--- src/rtl/qam_symbol_packer.sv ---
// Repacks a framed stream of IN_WIDTH-bit words, MSB first, into SYM_WIDTH-bit
// QAM symbol indices; the last symbol of a frame is zero-padded in its LSBs.
module qam_symbol_packer #(
  parameter int POINTS    = 16,
  parameter int IN_WIDTH  = 8,
  parameter int SYM_WIDTH = $clog2(POINTS),
  parameter int BUF_WIDTH = IN_WIDTH + SYM_WIDTH - 1
) (
  input  logic                 clk,
  input  logic                 rst_n,
  input  logic [IN_WIDTH-1:0]  in_data,
  input  logic                 in_valid,
  input  logic                 in_last,
  output logic                 in_ready,
  output logic [SYM_WIDTH-1:0] out_data,
  output logic                 out_valid,
  output logic                 out_last,
  input  logic                 out_ready
);

  // One extra bit so that 2*SYM_WIDTH stays representable when SYM_WIDTH == IN_WIDTH.
  localparam int CW = $clog2(BUF_WIDTH + 2);
  localparam logic [CW-1:0] SYM_C     = CW'(SYM_WIDTH);
  localparam logic [CW-1:0] TWO_SYM_C = CW'(2 * SYM_WIDTH);
  localparam logic [CW-1:0] IN_C      = CW'(IN_WIDTH);

  // Handshake: a transfer happens on a rising edge where valid & ready are both
  // high; valids never look at their own ready, and in_ready alone looks at
  // out_ready, so one slot can be freed and refilled in the same cycle.

  logic [BUF_WIDTH-1:0] bits_q, bits_d, bits_s, in_ext;
  logic [CW-1:0]        cnt_q, cnt_d, cnt_s;
  logic                 flush_q, flush_d;
  logic                 in_fire, out_fire;

  always_comb begin
    in_ready  = !flush_q && ((cnt_q < SYM_C) || ((cnt_q < TWO_SYM_C) && out_ready));
    out_valid = (cnt_q >= SYM_C) || (flush_q && (cnt_q != '0));
    out_last  = flush_q && (cnt_q <= SYM_C) && (cnt_q != '0);
    out_data  = bits_q[BUF_WIDTH-1 -: SYM_WIDTH];
    in_fire   = in_valid && in_ready;
    out_fire  = out_valid && out_ready;
  end

  // Shift out the head symbol first, then append the new word just below the
  // surviving bits; the shift always leaves fewer than SYM_WIDTH bits when a
  // word is appended, so the buffer cannot overflow.
  always_comb begin
    bits_s  = bits_q;
    cnt_s   = cnt_q;
    in_ext  = {in_data, {(BUF_WIDTH - IN_WIDTH){1'b0}}};
    flush_d = flush_q;
    if (out_fire) begin
      bits_s = bits_q << SYM_WIDTH;
      cnt_s  = (cnt_q > SYM_C) ? (cnt_q - SYM_C) : '0;
    end
    bits_d = bits_s;
    cnt_d  = cnt_s;
    if (in_fire) begin
      bits_d = bits_s | (in_ext >> cnt_s);
      cnt_d  = cnt_s + IN_C;
    end
    if (in_fire && in_last) begin
      flush_d = 1'b1;
    end else if (out_fire && out_last) begin
      flush_d = 1'b0;
    end
  end

  always_ff @(posedge clk or negedge rst_n) begin
    if (!rst_n) begin
      bits_q  <= '0;
      cnt_q   <= '0;
      flush_q <= 1'b0;
    end else begin
      bits_q  <= bits_d;
      cnt_q   <= cnt_d;
      flush_q <= flush_d;
    end
  end

endmodule

--- config.mk ---
export PLATFORM = asap7
export DESIGN_NAME = qam_symbol_packer
export DESIGN_NICKNAME = d
export VERILOG_FILES = /design/src/rtl/qam_symbol_packer.sv
export SDC_FILE = /design/constraint.sdc
export NUM_CORES = 1
export LEC_CHECK = 0
export BUFFER_PORTS_ARGS = -buffer_cell BUFx2_ASAP7_75t_R
export CAP_MARGIN = 40
export CELL_PAD_IN_SITES_DETAIL_PLACEMENT = 0
export CELL_PAD_IN_SITES_GLOBAL_PLACEMENT = 2
export CORE_MARGIN = 0.75
export CORE_UTILIZATION = 39
export CORNER = BC
export CTS_CLUSTER_DIAMETER = 25
export CTS_CLUSTER_SIZE = 40
export DETAILED_ROUTE_END_ITERATION = 8
export HOLD_SLACK_MARGIN = 6.0
export PLACE_DENSITY = 0.83
export RECOVER_POWER = 25
export SLEW_MARGIN = 20
export SYNTH_ARGS = -nofsm -noshare
export SYNTH_HDL_FRONTEND = slang
export SYNTH_SLANG_ARGS = --single-unit
--- constraint.sdc ---
# times in ps, capacitances in fF
create_clock -name clk -period 380 [get_ports clk]
set_clock_uncertainty 20 [all_clocks]
set_input_delay 19 -clock clk [delete_from_list [all_inputs] [get_ports clk]]
set_output_delay 19 -clock clk [all_outputs]
set_load 1 [all_outputs]
* Word level (Yosys, flattened, before mapping)
Index checks and enable logic that the tools add are counted.
** Word-level totals
- Flip-flop bits (word level) :: 16
- Bits of input ports :: 13
- Output and inout port bits :: 7
- Word-level logic and storage cells :: 33
** Cells by class
- $add $sub $neg :: 2
- $lt $le $gt $ge :: 5
- Shift operators :: 1
- Multiplexer cells :: 7
- Bitwise operators :: 1
- Reduce and logical (&&, ||, !) cells :: 14
** Operator list (count)
- 11-bit two-way mux :: 2
- 4-bit two-way mux :: 3
- 11-bit bitwise OR :: 1
- 11-bit by 4-bit right shift with 11-bit output :: 1
- 1-bit logical AND :: 9
- 4-bit adder, second input constant :: 1
- 4-bit by 3-bit >= comparator with 1-bit output, second input constant :: 1
- 4-bit by 3-bit greater-than comparator with 1-bit output, second input constant :: 1
- 4-bit by 3-bit less-or-equal comparator with 1-bit output, second input constant :: 1
- 4-bit by 3-bit less-than comparator with 1-bit output, second input constant :: 1
- 4-bit less-than comparator, second input constant :: 1
- 4-bit nonzero test :: 1
- 4-bit by 3-bit subtractor with 4-bit output, second input constant :: 1
- 1-bit logical OR :: 2
- 1-bit two-way mux :: 2
- 2-bit nonzero test :: 1
- 1-bit logical NOT :: 1

* Logic depth before layout (Yosys ltp)
Gate-level depths: netlist of the first run.
- Depth after elaboration :: 8
- Gate-level depth with buffers :: 8

* Least setup slack after synthesis of the first run
No wires, ideal clock.
- Kind :: register to register
- From :: register cnt_q[2]
- To :: register bits_q[6]
- Arrival :: 171.7 ps
- Slack :: 173.4 ps
- Cell stages (with the launch flop) :: 8
- Path buffers :: 0
- Period minus slack after synthesis :: 206.6 ps
- Cell sequence :: DFFASRHQNx1 AND2x4 AO31x2 INVx5 AND2x2 OR2x2 OA22x2 AO221x1
** Between the ends
- Cells in the longest elaborated chain, start to end :: 8
- Elaborated cells between the ends (all ways) :: 19
- Those cells by class :: add/sub (1); order compare (4); shift (1); mux (4); bitwise (1); reduce/logical (8)
** RTL lines
- start: declaration :: RTL line 32 : logic [CW-1:0] cnt_q, cnt_d, cnt_s;
- start signal: assignment :: RTL line 77 : cnt_q <= cnt_d;
- parallel branches: the longest is 7 deep, another holds 4-bit by 3-bit subtractor with 4-bit output
- 11-bit two-way mux * :: RTL line 59 : if (in_fire) begin
- named net bits_d[6] :: RTL line 31 : logic [BUF_WIDTH-1:0] bits_q, bits_d, bits_s, in_ext;
- end signal: assignment :: RTL line 76 : bits_q <= bits_d;
- end: declaration :: RTL line 31
Mark *: on every way through the listed nets, which the timed path passes.
A chain may end at the register's enable or synchronous reset.

* Worst setup path after layout of the first run
- From :: register cnt_q[2]
- To :: register bits_q[10]
Same word-level chain as after synthesis.

==> impl_metrics.toml, run 1 <==
[floorplan]
io_pins = 20
die_area_sq_um = 58.48
dieWidth_um = 7.647
core_area_sq_um = 36.25
die_y_um = 7.647
start_util = 0.4067
rows = 22

[yosys]
yosysWarnings = 1
dominantRegCellSynth = "DFFASRHQNx1"
synth.most_common_cell = "DFFASRHQNx1"
yosysSeqAreaShare = 0.4115
syn_area_per_cell_sq_um = 0.1391
yosysTopAreaCell = "DFFASRHQNx1"
synth_area_sq_um = 14.74
synth.area.top_cells = "DFFASRHQNx1 (41%), AO21x1 (7.7%), AND2x2 (6.5%)"
yosysTopAreaCellShare = 0.4115
synth.cells.most_frequent = "DFFASRHQNx1 (16), AO21x1 (13), INVx1 (13)"
synthArstFlopShare = 1.000
synth_cells = 106
synth_cell_type_count = 27
ys_ff_latch = 16

[placement]
dp.cells = 177
dp_hpwl_um = 226.5
place_area_sq_um = 17.47
routabilityCongestion = 0.4815
portBuffers = 19
dp_worst_setup_slack_ps = 163.4

[detailed_routing]
vias = 1141
vias_per_cell = 5.734
postRouteAntennaNets = 0
wl_per_cell_um = 1.457
drt_iter0_drc = 36
remaining_drc_errors = 0
first_pass_iters = 3
wl_um = 290

[critical_path]
crit_slowest_cell = "DFFASRHQNx1"
reg2reg_depth = 7
crit_arrival_ps = 228
criticalPathCategory = "flop to flop"
cp_cell_sequence = "OR2x4, AND3x4, AND2x4, AND2x2, AO32x1, AO21x1, BUFx2"
startpoint_type = "flop"
setup.worst_path.end_class = "flop"
crit_path_max_fanout = 7
slowest_delay_ps = 58
worst-r2r-setup-slack_ps = 152
reg2reg_from = "cnt_q[2]$_DFF_PN0_"
timing.rr.end = "bits_q[10]$_DFF_PN0_"
worstPathRequired_ps = 380

[min_path]
min_from = "in_valid"
min_to = "bits_q[1]$_DFF_PN0_"
min_path_type = "primary input to flop"
hold_depth = 4

[timing]
setup_viol = 0
timing.fmax_mhz = 4385
min_period_ps = 228.1
rsz0062_at_grt = "false"
min_period_over_period = 0.6002
tns_ps = 0
layout_setup_ws_ps = 151.9
slew_viol_final = 0
slew_headroom = 0.8008
hold_ws_ps = 6.622
final_hold_viol_count = 0
worst_slew_pin_slew_ps = 63.74

[finish]
syn_to_final_growth_pct = 29.38
n_fill_cell = 216
final_util = 0.5261
antennaDiodeCount = 0
fin_area_sq_um = 19.07
fin_nets = 170
instances_no_fill = 199
drive_gt1_frac = 0.4581

[clocking]
holdBufCountCts = 19
cts_max_path_buffers = 2
clk_pin_slew_ps = 20
h-tree-depth = 1
clock_sinks = 16
cts_setup_buffers = 0
cts_tree = "done"
cts_buffers = 3
post_cts_resized = 0
clk_latency_ps = 32
cts_root_buf = "BUFx2"

[global_routing]
grt_pass1_wl_um = 494
overflow = 0
grt_pass1_vias = 1127
grt_max_degree = 17
track_usage = 0.06682

[pwr]
p_leak_nw = 9.295
peakVddDrop_mv = 2.894
p_per_area_nw_per_um2 = 15920
power_mw = 0.3036

[flow_run]
maxCapViolCount = 0

[status]
outcome = "finished clean"
kinds of logic (layout without fill, tap and decap cells):
group           Yosys count  count (layout)  synth area share
xor+xnor                  1               1           0.01088
other cells               1              16          0.002967
flops                    16              16            0.4115
simple gates             33              33            0.2216
compound gates           33              33            0.2631
buf+inv                  22              56           0.09001
sequential cells by signal, indices dropped and copies added (netlist names):
| name | count |
|---|---|
| flush_q | 1 |
| bits_q | 11 |
| cnt_q | 4 |
layer usage:
| layer | wire length [um] | global-route usage | part of all wire |
|---|---|---|---|
| M2 | 115 | 0.1485 | 0.40 |
| M3 | 145 | 0.1389 | 0.50 |
| M4 | 20 | 0.01723 | 0.069 |
| M5 | 8 | 0.01973 | 0.028 |
| M6 | 0 | 0 | 0 |
| M7 | 0 | 0 | 0 |
cell type report:
type | instances | area [sq um] | share of cell area
repair buffers | 38 | 2.770 | 0.1453
multi-input cells | 67 | 7.305 | 0.3830
inverters | 15 | 0.7290 | 0.03823
tie cells | 16 | 0.6998 | 0.03670
flip-flops and latches | 16 | 6.065 | 0.3180
well taps | 44 | 1.283 | 0.06728
clock buffers | 3 | 0.2187 | 0.01147
worst max-delay path: cells and delay by family (launching register included):
family	cells	cell delay [ps]
AND/OR/NAND/NOR	4	92
flip-flops	1	58
AO/OA/AOI/OAI	2	31
buffers and inverters	1	12
cell usage in the layout (no fill, tap or decap), drive strengths merged:
cell and n:
AND2 15, AND3 4, AO21 13, AO22 1
AO221 5, AO222 2, AO31 1, AO32 7
AOI21 1, BUF 41, DFFASRHQN 16, INV 15
NAND2 6, NOR2 2, OA21 1, OA22 1
OAI21 1, OR2 6, TIEHI 16, XNOR2 1
where the power goes:
group          switching, mW  leakage (nW)  internal [mW]
Combinational         0.0698          7.39         0.0882
Clock                 0.0192         0.130         0.0108
Sequential            0.0197          1.77         0.0959
Total                  0.109          9.29          0.195
worst max-delay path by stage:
stage	start	end	slack, ps
floorplan	cnt_q[2]$_DFF_PN0_	bits_q[6]$_DFF_PN0_	173
global placement	cnt_q[2]$_DFF_PN0_	bits_q[6]$_DFF_PN0_	165
detailed placement	cnt_q[3]$_DFF_PN0_	bits_q[4]$_DFF_PN0_	163
CTS	cnt_q[2]$_DFF_PN0_	bits_q[10]$_DFF_PN0_	153
global route	cnt_q[2]$_DFF_PN0_	bits_q[10]$_DFF_PN0_	146
finish	cnt_q[2]$_DFF_PN0_	bits_q[10]$_DFF_PN0_	152
Power figures use the tool's default switching activity.
==> run 2: changes to the inputs <==
CORE_UTILIZATION = 33   (was 39)
PLACE_DENSITY = 0.75   (was 0.83)
clock period = 190 ps   (was 380 ps; I/O delays follow)
==> impl_metrics.toml, run 2 (synthesized netlist as in run 1, its figures left out) <==
[status]
outcome = "finished with violations"
violations = "setup timing"

[placement]
portBuffers = 19
routabilityCongestion = 0.4932
dp_hpwl_um = 258
dp.cells = 199

[timing]
timing.fmax_mhz = 4995
slew_viol_final = 0
min_period_ps = 200.2
layout_setup_ws_ps = -10.19
slew_headroom = 0.8267
setup_viol = 8
rsz0062_at_grt = "true"
final_hold_viol_count = 0
hold_ws_ps = 6.515
worst_slew_pin_slew_ps = 55.46
min_period_over_period = 1.054

[floorplan]
io_pins = 20
rows = 24
die_y_um = 8.183
dieWidth_um = 8.183
start_util = 0.3425
core_area_sq_um = 43.04
die_area_sq_um = 66.96

[global_routing]
track_usage = 0.06762
grt_max_degree = 17
grt_pass1_vias = 1251
overflow = 0
grt_pass1_wl_um = 567

[min_path]
min_path_type = "primary input to asynchronous set/reset pin"

[finish]
multi_input_area_sq_um = 7.713
final_cell_mix = "BUFx2 (48), BUFx3 (21), DFFASRHQNx1 (16), TIEHIx1 (16), AO21x1 (13)"
syn_to_final_growth_pct = 51.04
antennaDiodeCount = 0
largest_register = "bits_q"
seqCellArea_sq_um = 6.065
instances_no_fill = 233
reg_top3 = "bits_q x11, cnt_q x4, flush_q x1"
drive_gt1_frac = 0.5676
fin_nets = 200
largest_register_ffs = 11
final_common_cell = "BUFx2"
n_fill_cell = 234

[pwr]
p_leak_nw = 12.66
power_mw = 0.6849
peakVddDrop_mv = 4.437
p_per_area_nw_per_um2 = 30770

[clocking]
clk_latency_ps = 32
cts_tree = "done"
cts_max_path_buffers = 2
cts_buffers = 3
cts_root_buf = "BUFx2"
clock_sinks = 16
clk_pin_slew_ps = 21
h-tree-depth = 1

[detailed_routing]
drt_iter0_drc = 11
m4_length_um = 26
first_pass_iters = 3
remaining_drc_errors = 0
vias = 1304
wirelength_m2_um = 140
postRouteAntennaNets = 0
wl_m3_um = 178
wl_um = 349
vias_per_cell = 5.597
wl_per_cell_um = 1.498

[critical_path]
worst-r2r-setup-slack_ps = -6
startpoint_type = "flop"
crit_arrival_ps = 171
crit_path_max_fanout = 3
criticalPathCategory = "flop to primary output"
worstPathRequired_ps = 161
reg2reg_depth = 7
setup.worst_path.end_class = "primary output"

[flow_run]
maxCapViolCount = 0
[run 2: changes by cell type in the layout (fill, tap and decap cells not counted)]
cell,change
BUFx3,+21
BUFx2,+7
AND2x2,-3
AND2x4,+3
BUFx6f,+2
NAND2x1,-2
NAND2x2,+2
AND3x1,-1
AND3x4,+1
INVx1,-1
INVx3,+1
[run 2: worst paths after layout]
path,from,endpoint
worst max-delay path,cnt_q[2]$_DFF_PN0_,out_last
worst min-delay path,rst_n,bits_q[9]$_DFF_PN0_
worst max register to register,cnt_q[2]$_DFF_PN0_,bits_q[8]$_DFF_PN0_
worst min register to register,bits_q[1]$_DFF_PN0_,bits_q[1]$_DFF_PN0_
max in group asynchronous,rst_n,bits_q[4]$_DFF_PN0_
min in group clk,in_data[4],bits_q[4]$_DFF_PN0_
[run 2: cell type report]
class | count | area share
Tap cell | 48 | 0.06287
Timing Repair Buffer | 68 | 0.2430
Multi-Input combinational cell | 67 | 0.3464
Sequential cell | 16 | 0.2724
Tie cell | 16 | 0.03143
Clock buffer | 3 | 0.009823
Inverter | 15 | 0.03405
[run 2: worst max-delay path: stages, from the launching register on]
cell and delay [ps]:
DFFASRHQNx1 49, BUFx3 18, BUFx3 13, XNOR2x2 25, AND3x4 21, BUFx6f 12
[run 2: per-layer routing]
layer | vias to the layer above | part of all wire | global-route usage
M6 | 0 | 0 | 0
M4 | 7 | 0.074 | 0.01922
M5 | 0 | 0.014 | 0.02025
M7 | - | 0 | 0
M1 | 507 | - | -
M3 | 63 | 0.51 | 0.1391
M2 | 727 | 0.40 | 0.1490
[run 2: power by group]
part,switching [mW],internal [mW]
sequential,0.0298,0.192
combinational,0.171,0.229
clock,0.0413,0.0216
[run 2: metrics by stage]
stage                     cell area, sq um  setup TNS [ps]  utilization  setup slack, ps
after global placement               19.23          -60.47       0.4468           -14.69
final                                22.26          -36.49       0.5173           -10.19
after floorplan                      15.48          -103.6            -           -14.22
after detailed placement             19.23          -68.36       0.4468           -14.42
after CTS                            21.72          -110.2       0.5047           -15.32
after global routing                 22.26          -92.85       0.5173           -14.54
[run 2: timing repair]
item	CTS	global route
setup endpoints to repair	13	13
pin swaps	12	11
hold endpoints to repair	30	0
resized for setup	4	6
setup buffers	2	2
hold buffers	27	0
==> run 3: changes to the inputs <==
ABC_AREA = 1   (was not set)
PLACE_DENSITY = 0.76   (was 0.75)
clock period = 170 ps   (was 190 ps; I/O delays follow)
==> impl_metrics.toml, run 3 <==
[status]
outcome = "finished with violations"
violations = "setup timing"

[finish]
antennaDiodeCount = 0
drive_gt1_frac = 0.5628
reg_top3 = "bits_q x11, cnt_q x4, flush_q x1"
largest_register = "bits_q"
fin_nets = 245
final_cell_mix = "BUFx2 (47), BUFx3 (31), INVx1 (16), DFFASRHQNx1 (16), TIEHIx1 (16)"
syn_to_final_growth_pct = 57.24
n_fill_cell = 285
final_util = 0.5362
fin_area_sq_um = 27.24
largest_register_ffs = 11
final_common_cell = "BUFx2"

[detailed_routing]
vias_per_cell = 5.110
vias = 1446
remaining_drc_errors = 0
postRouteAntennaNets = 0
wl_m3_um = 203
wirelength_m2_um = 151
m4_length_um = 15
wl_um = 379
wl_per_cell_um = 1.339
first_pass_iters = 2
drt_iter0_drc = 12

[global_routing]
track_usage = 0.06570
grt_pass1_vias = 1459
grt_pass1_wl_um = 640
grt_max_degree = 17
overflow = 0

[timing]
slew_headroom = 0.8303
min_period_over_period = 1.218
rsz0062_at_grt = "true"
min_period_ps = 207.0
worst_slew_pin_slew_ps = 54.31
setup_viol = 15
final_hold_viol_count = 0
slew_viol_final = 0
layout_setup_ws_ps = -37.04
timing.fmax_mhz = 4830

[yosys]
synthArstFlopShare = 1.000
syn_area_per_cell_sq_um = 0.1274
yosysWarnings = 1
synth_simple_gate_area_share = 0.2626
synthAdderAreaFrac = 0
synth_area_sq_um = 17.32
synth.area.top_cells = "DFFASRHQNx1 (35%), AO21x1 (7.1%), NOR2x1 (6.1%)"
synth-xor-area-share = 0.009259
yosysTopAreaCell = "DFFASRHQNx1"
synth_cell_type_count = 29
synth_cells = 136
synth.cells.most_frequent = "INVx1 (22), DFFASRHQNx1 (16), AO21x1 (14)"
synth.most_common_cell = "INVx1"
synth_comb_area_leader = "simple AND/OR/NAND/NOR gates"
yosysTopAreaCellShare = 0.3502
dominantRegCellSynth = "DFFASRHQNx1"
synth-compound-area-share = 0.2559
yosysSeqAreaShare = 0.3502
ys_ff_latch = 16

[floorplan]
start_util = 0.3410
die_area_sq_um = 76.46
die_y_um = 8.744
rows = 26
core_area_sq_um = 50.80
io_pins = 20
dieWidth_um = 8.744

[pwr]
p_per_area_nw_per_um2 = 32710
peakVddDrop_mv = 5.269
p_leak_nw = 17.57

[critical_path]
slowest_delay_ps = 48
criticalPathCategory = "flop to primary output"
cp_cell_sequence = "BUFx3, NAND2x2, BUFx3, XOR2x2, AND3x1, BUFx3"
path_buf_inv = 3
worstPathRequired_ps = 142
crit_path_max_fanout = 2
crit_arrival_ps = 179
setup.worst_path.end_class = "primary output"
path_common_cell = "BUFx3"
critPathTopFamily = "flip-flops"
startpoint_type = "flop"
crit_slowest_cell = "DFFASRHQNx1"

[placement]
dp_worst_setup_slack_ps = -31.90
place_area_sq_um = 22.61
portBuffers = 19
dp_hpwl_um = 277.2
routabilityCongestion = 0.5082

[clocking]
clk_latency_ps = 33
clock_sinks = 16
h-tree-depth = 1
cts_max_path_buffers = 2
clk_pin_slew_ps = 22
cts_root_buf = "BUFx2"
cts_buffers = 3
cts_tree = "done"

[min_path]
min_path_type = "primary input to flop"

[flow_run]
maxCapViolCount = 0
==> run 3: worst paths after layout <==
path                                     start                   to  slack, ps  depth (start not counted)
min reg2reg                bits_q[3]$_DFF_PN0_  bits_q[3]$_DFF_PN0_         20                          1
max reg2reg                 cnt_q[2]$_DFF_PN0_  bits_q[2]$_DFF_PN0_        -31                          9
max in group asynchronous                rst_n  bits_q[4]$_DFF_PN0_        100                          6
min in group asynchronous                rst_n  bits_q[2]$_DFF_PN0_         16                          6
min                                 in_data[6]  bits_q[7]$_DFF_PN0_          7                          6
max                         cnt_q[1]$_DFF_PN0_             out_last        -37                          6
==> run 3: metrics by stage <==
| stage | hold slack, ps | power [mW] | setup TNS [ps] | cells |
|---|---|---|---|---|
| floorplan | -28.40 | 0.6259 | -317.8 | 151 |
| global placement | -4.796 | 0.6965 | -284.8 | 240 |
| detailed placement | -4.384 | 0.6989 | -298.0 | 240 |
| CTS | 6.003 | 0.8833 | -366.8 | 282 |
| global route | 6.974 | 0.9244 | -466.1 | 283 |
| finish | 6.903 | 0.8909 | -363.3 | 283 |
==> run 3: worst register-to-register path, stage by stage, from the launching register on <==
cell and delay [ps]:
DFFASRHQNx1 50, AND2x4 21, NAND3x2 16, NAND2x2 15, BUFx6f 18, NOR2x2 8
OAI21x1 11, AOI21x1 11, OAI21x1 10, NAND2x1 10
==> run 3: power breakdown <==
part           switching [mW]  total, mW  internal [mW]
Sequential             0.0370      0.247          0.210
Combinational           0.246      0.545          0.299
Clock                  0.0485     0.0988         0.0503
Total                   0.332      0.891          0.559
==> run 3: cell type report <==
class                      instances  area (sq um)  area share
clock buffer                       4        0.3937     0.01445
tie                               16        0.6998     0.02570
inverter                          23         1.152     0.04229
sequential                        16         6.065      0.2227
tap                               52         1.516     0.05567
timing repair buffer              85         7.377      0.2709
multi-input combinational         87         10.03      0.3683
==> run 3: metal layers <==
metal,vias up,global-route usage,part of all wire
M2,783,0.1458,0.40
M7,-,0,0
M6,0,0,0
M1,604,-,-
M3,49,0.1398,0.54
M4,10,0.008588,0.040
M5,0,0.02255,0.024
==> run 3: logic make-up after synthesis <==
group | Yosys count
simple gates | 44
flops | 16
other cells | 1
buf+inv | 33
compound gates | 41
xor+xnor | 1
==> run 3: timing repair <==
item / CTS / global route
hold endpoints to repair: 30 / 0
setup buffers: 9 / 2
setup endpoints to repair: 15 / 17
resized for setup: 22 / 5
hold buffers: 28 / 0
pin swaps: 17 / 8
cloned: 1 / 0
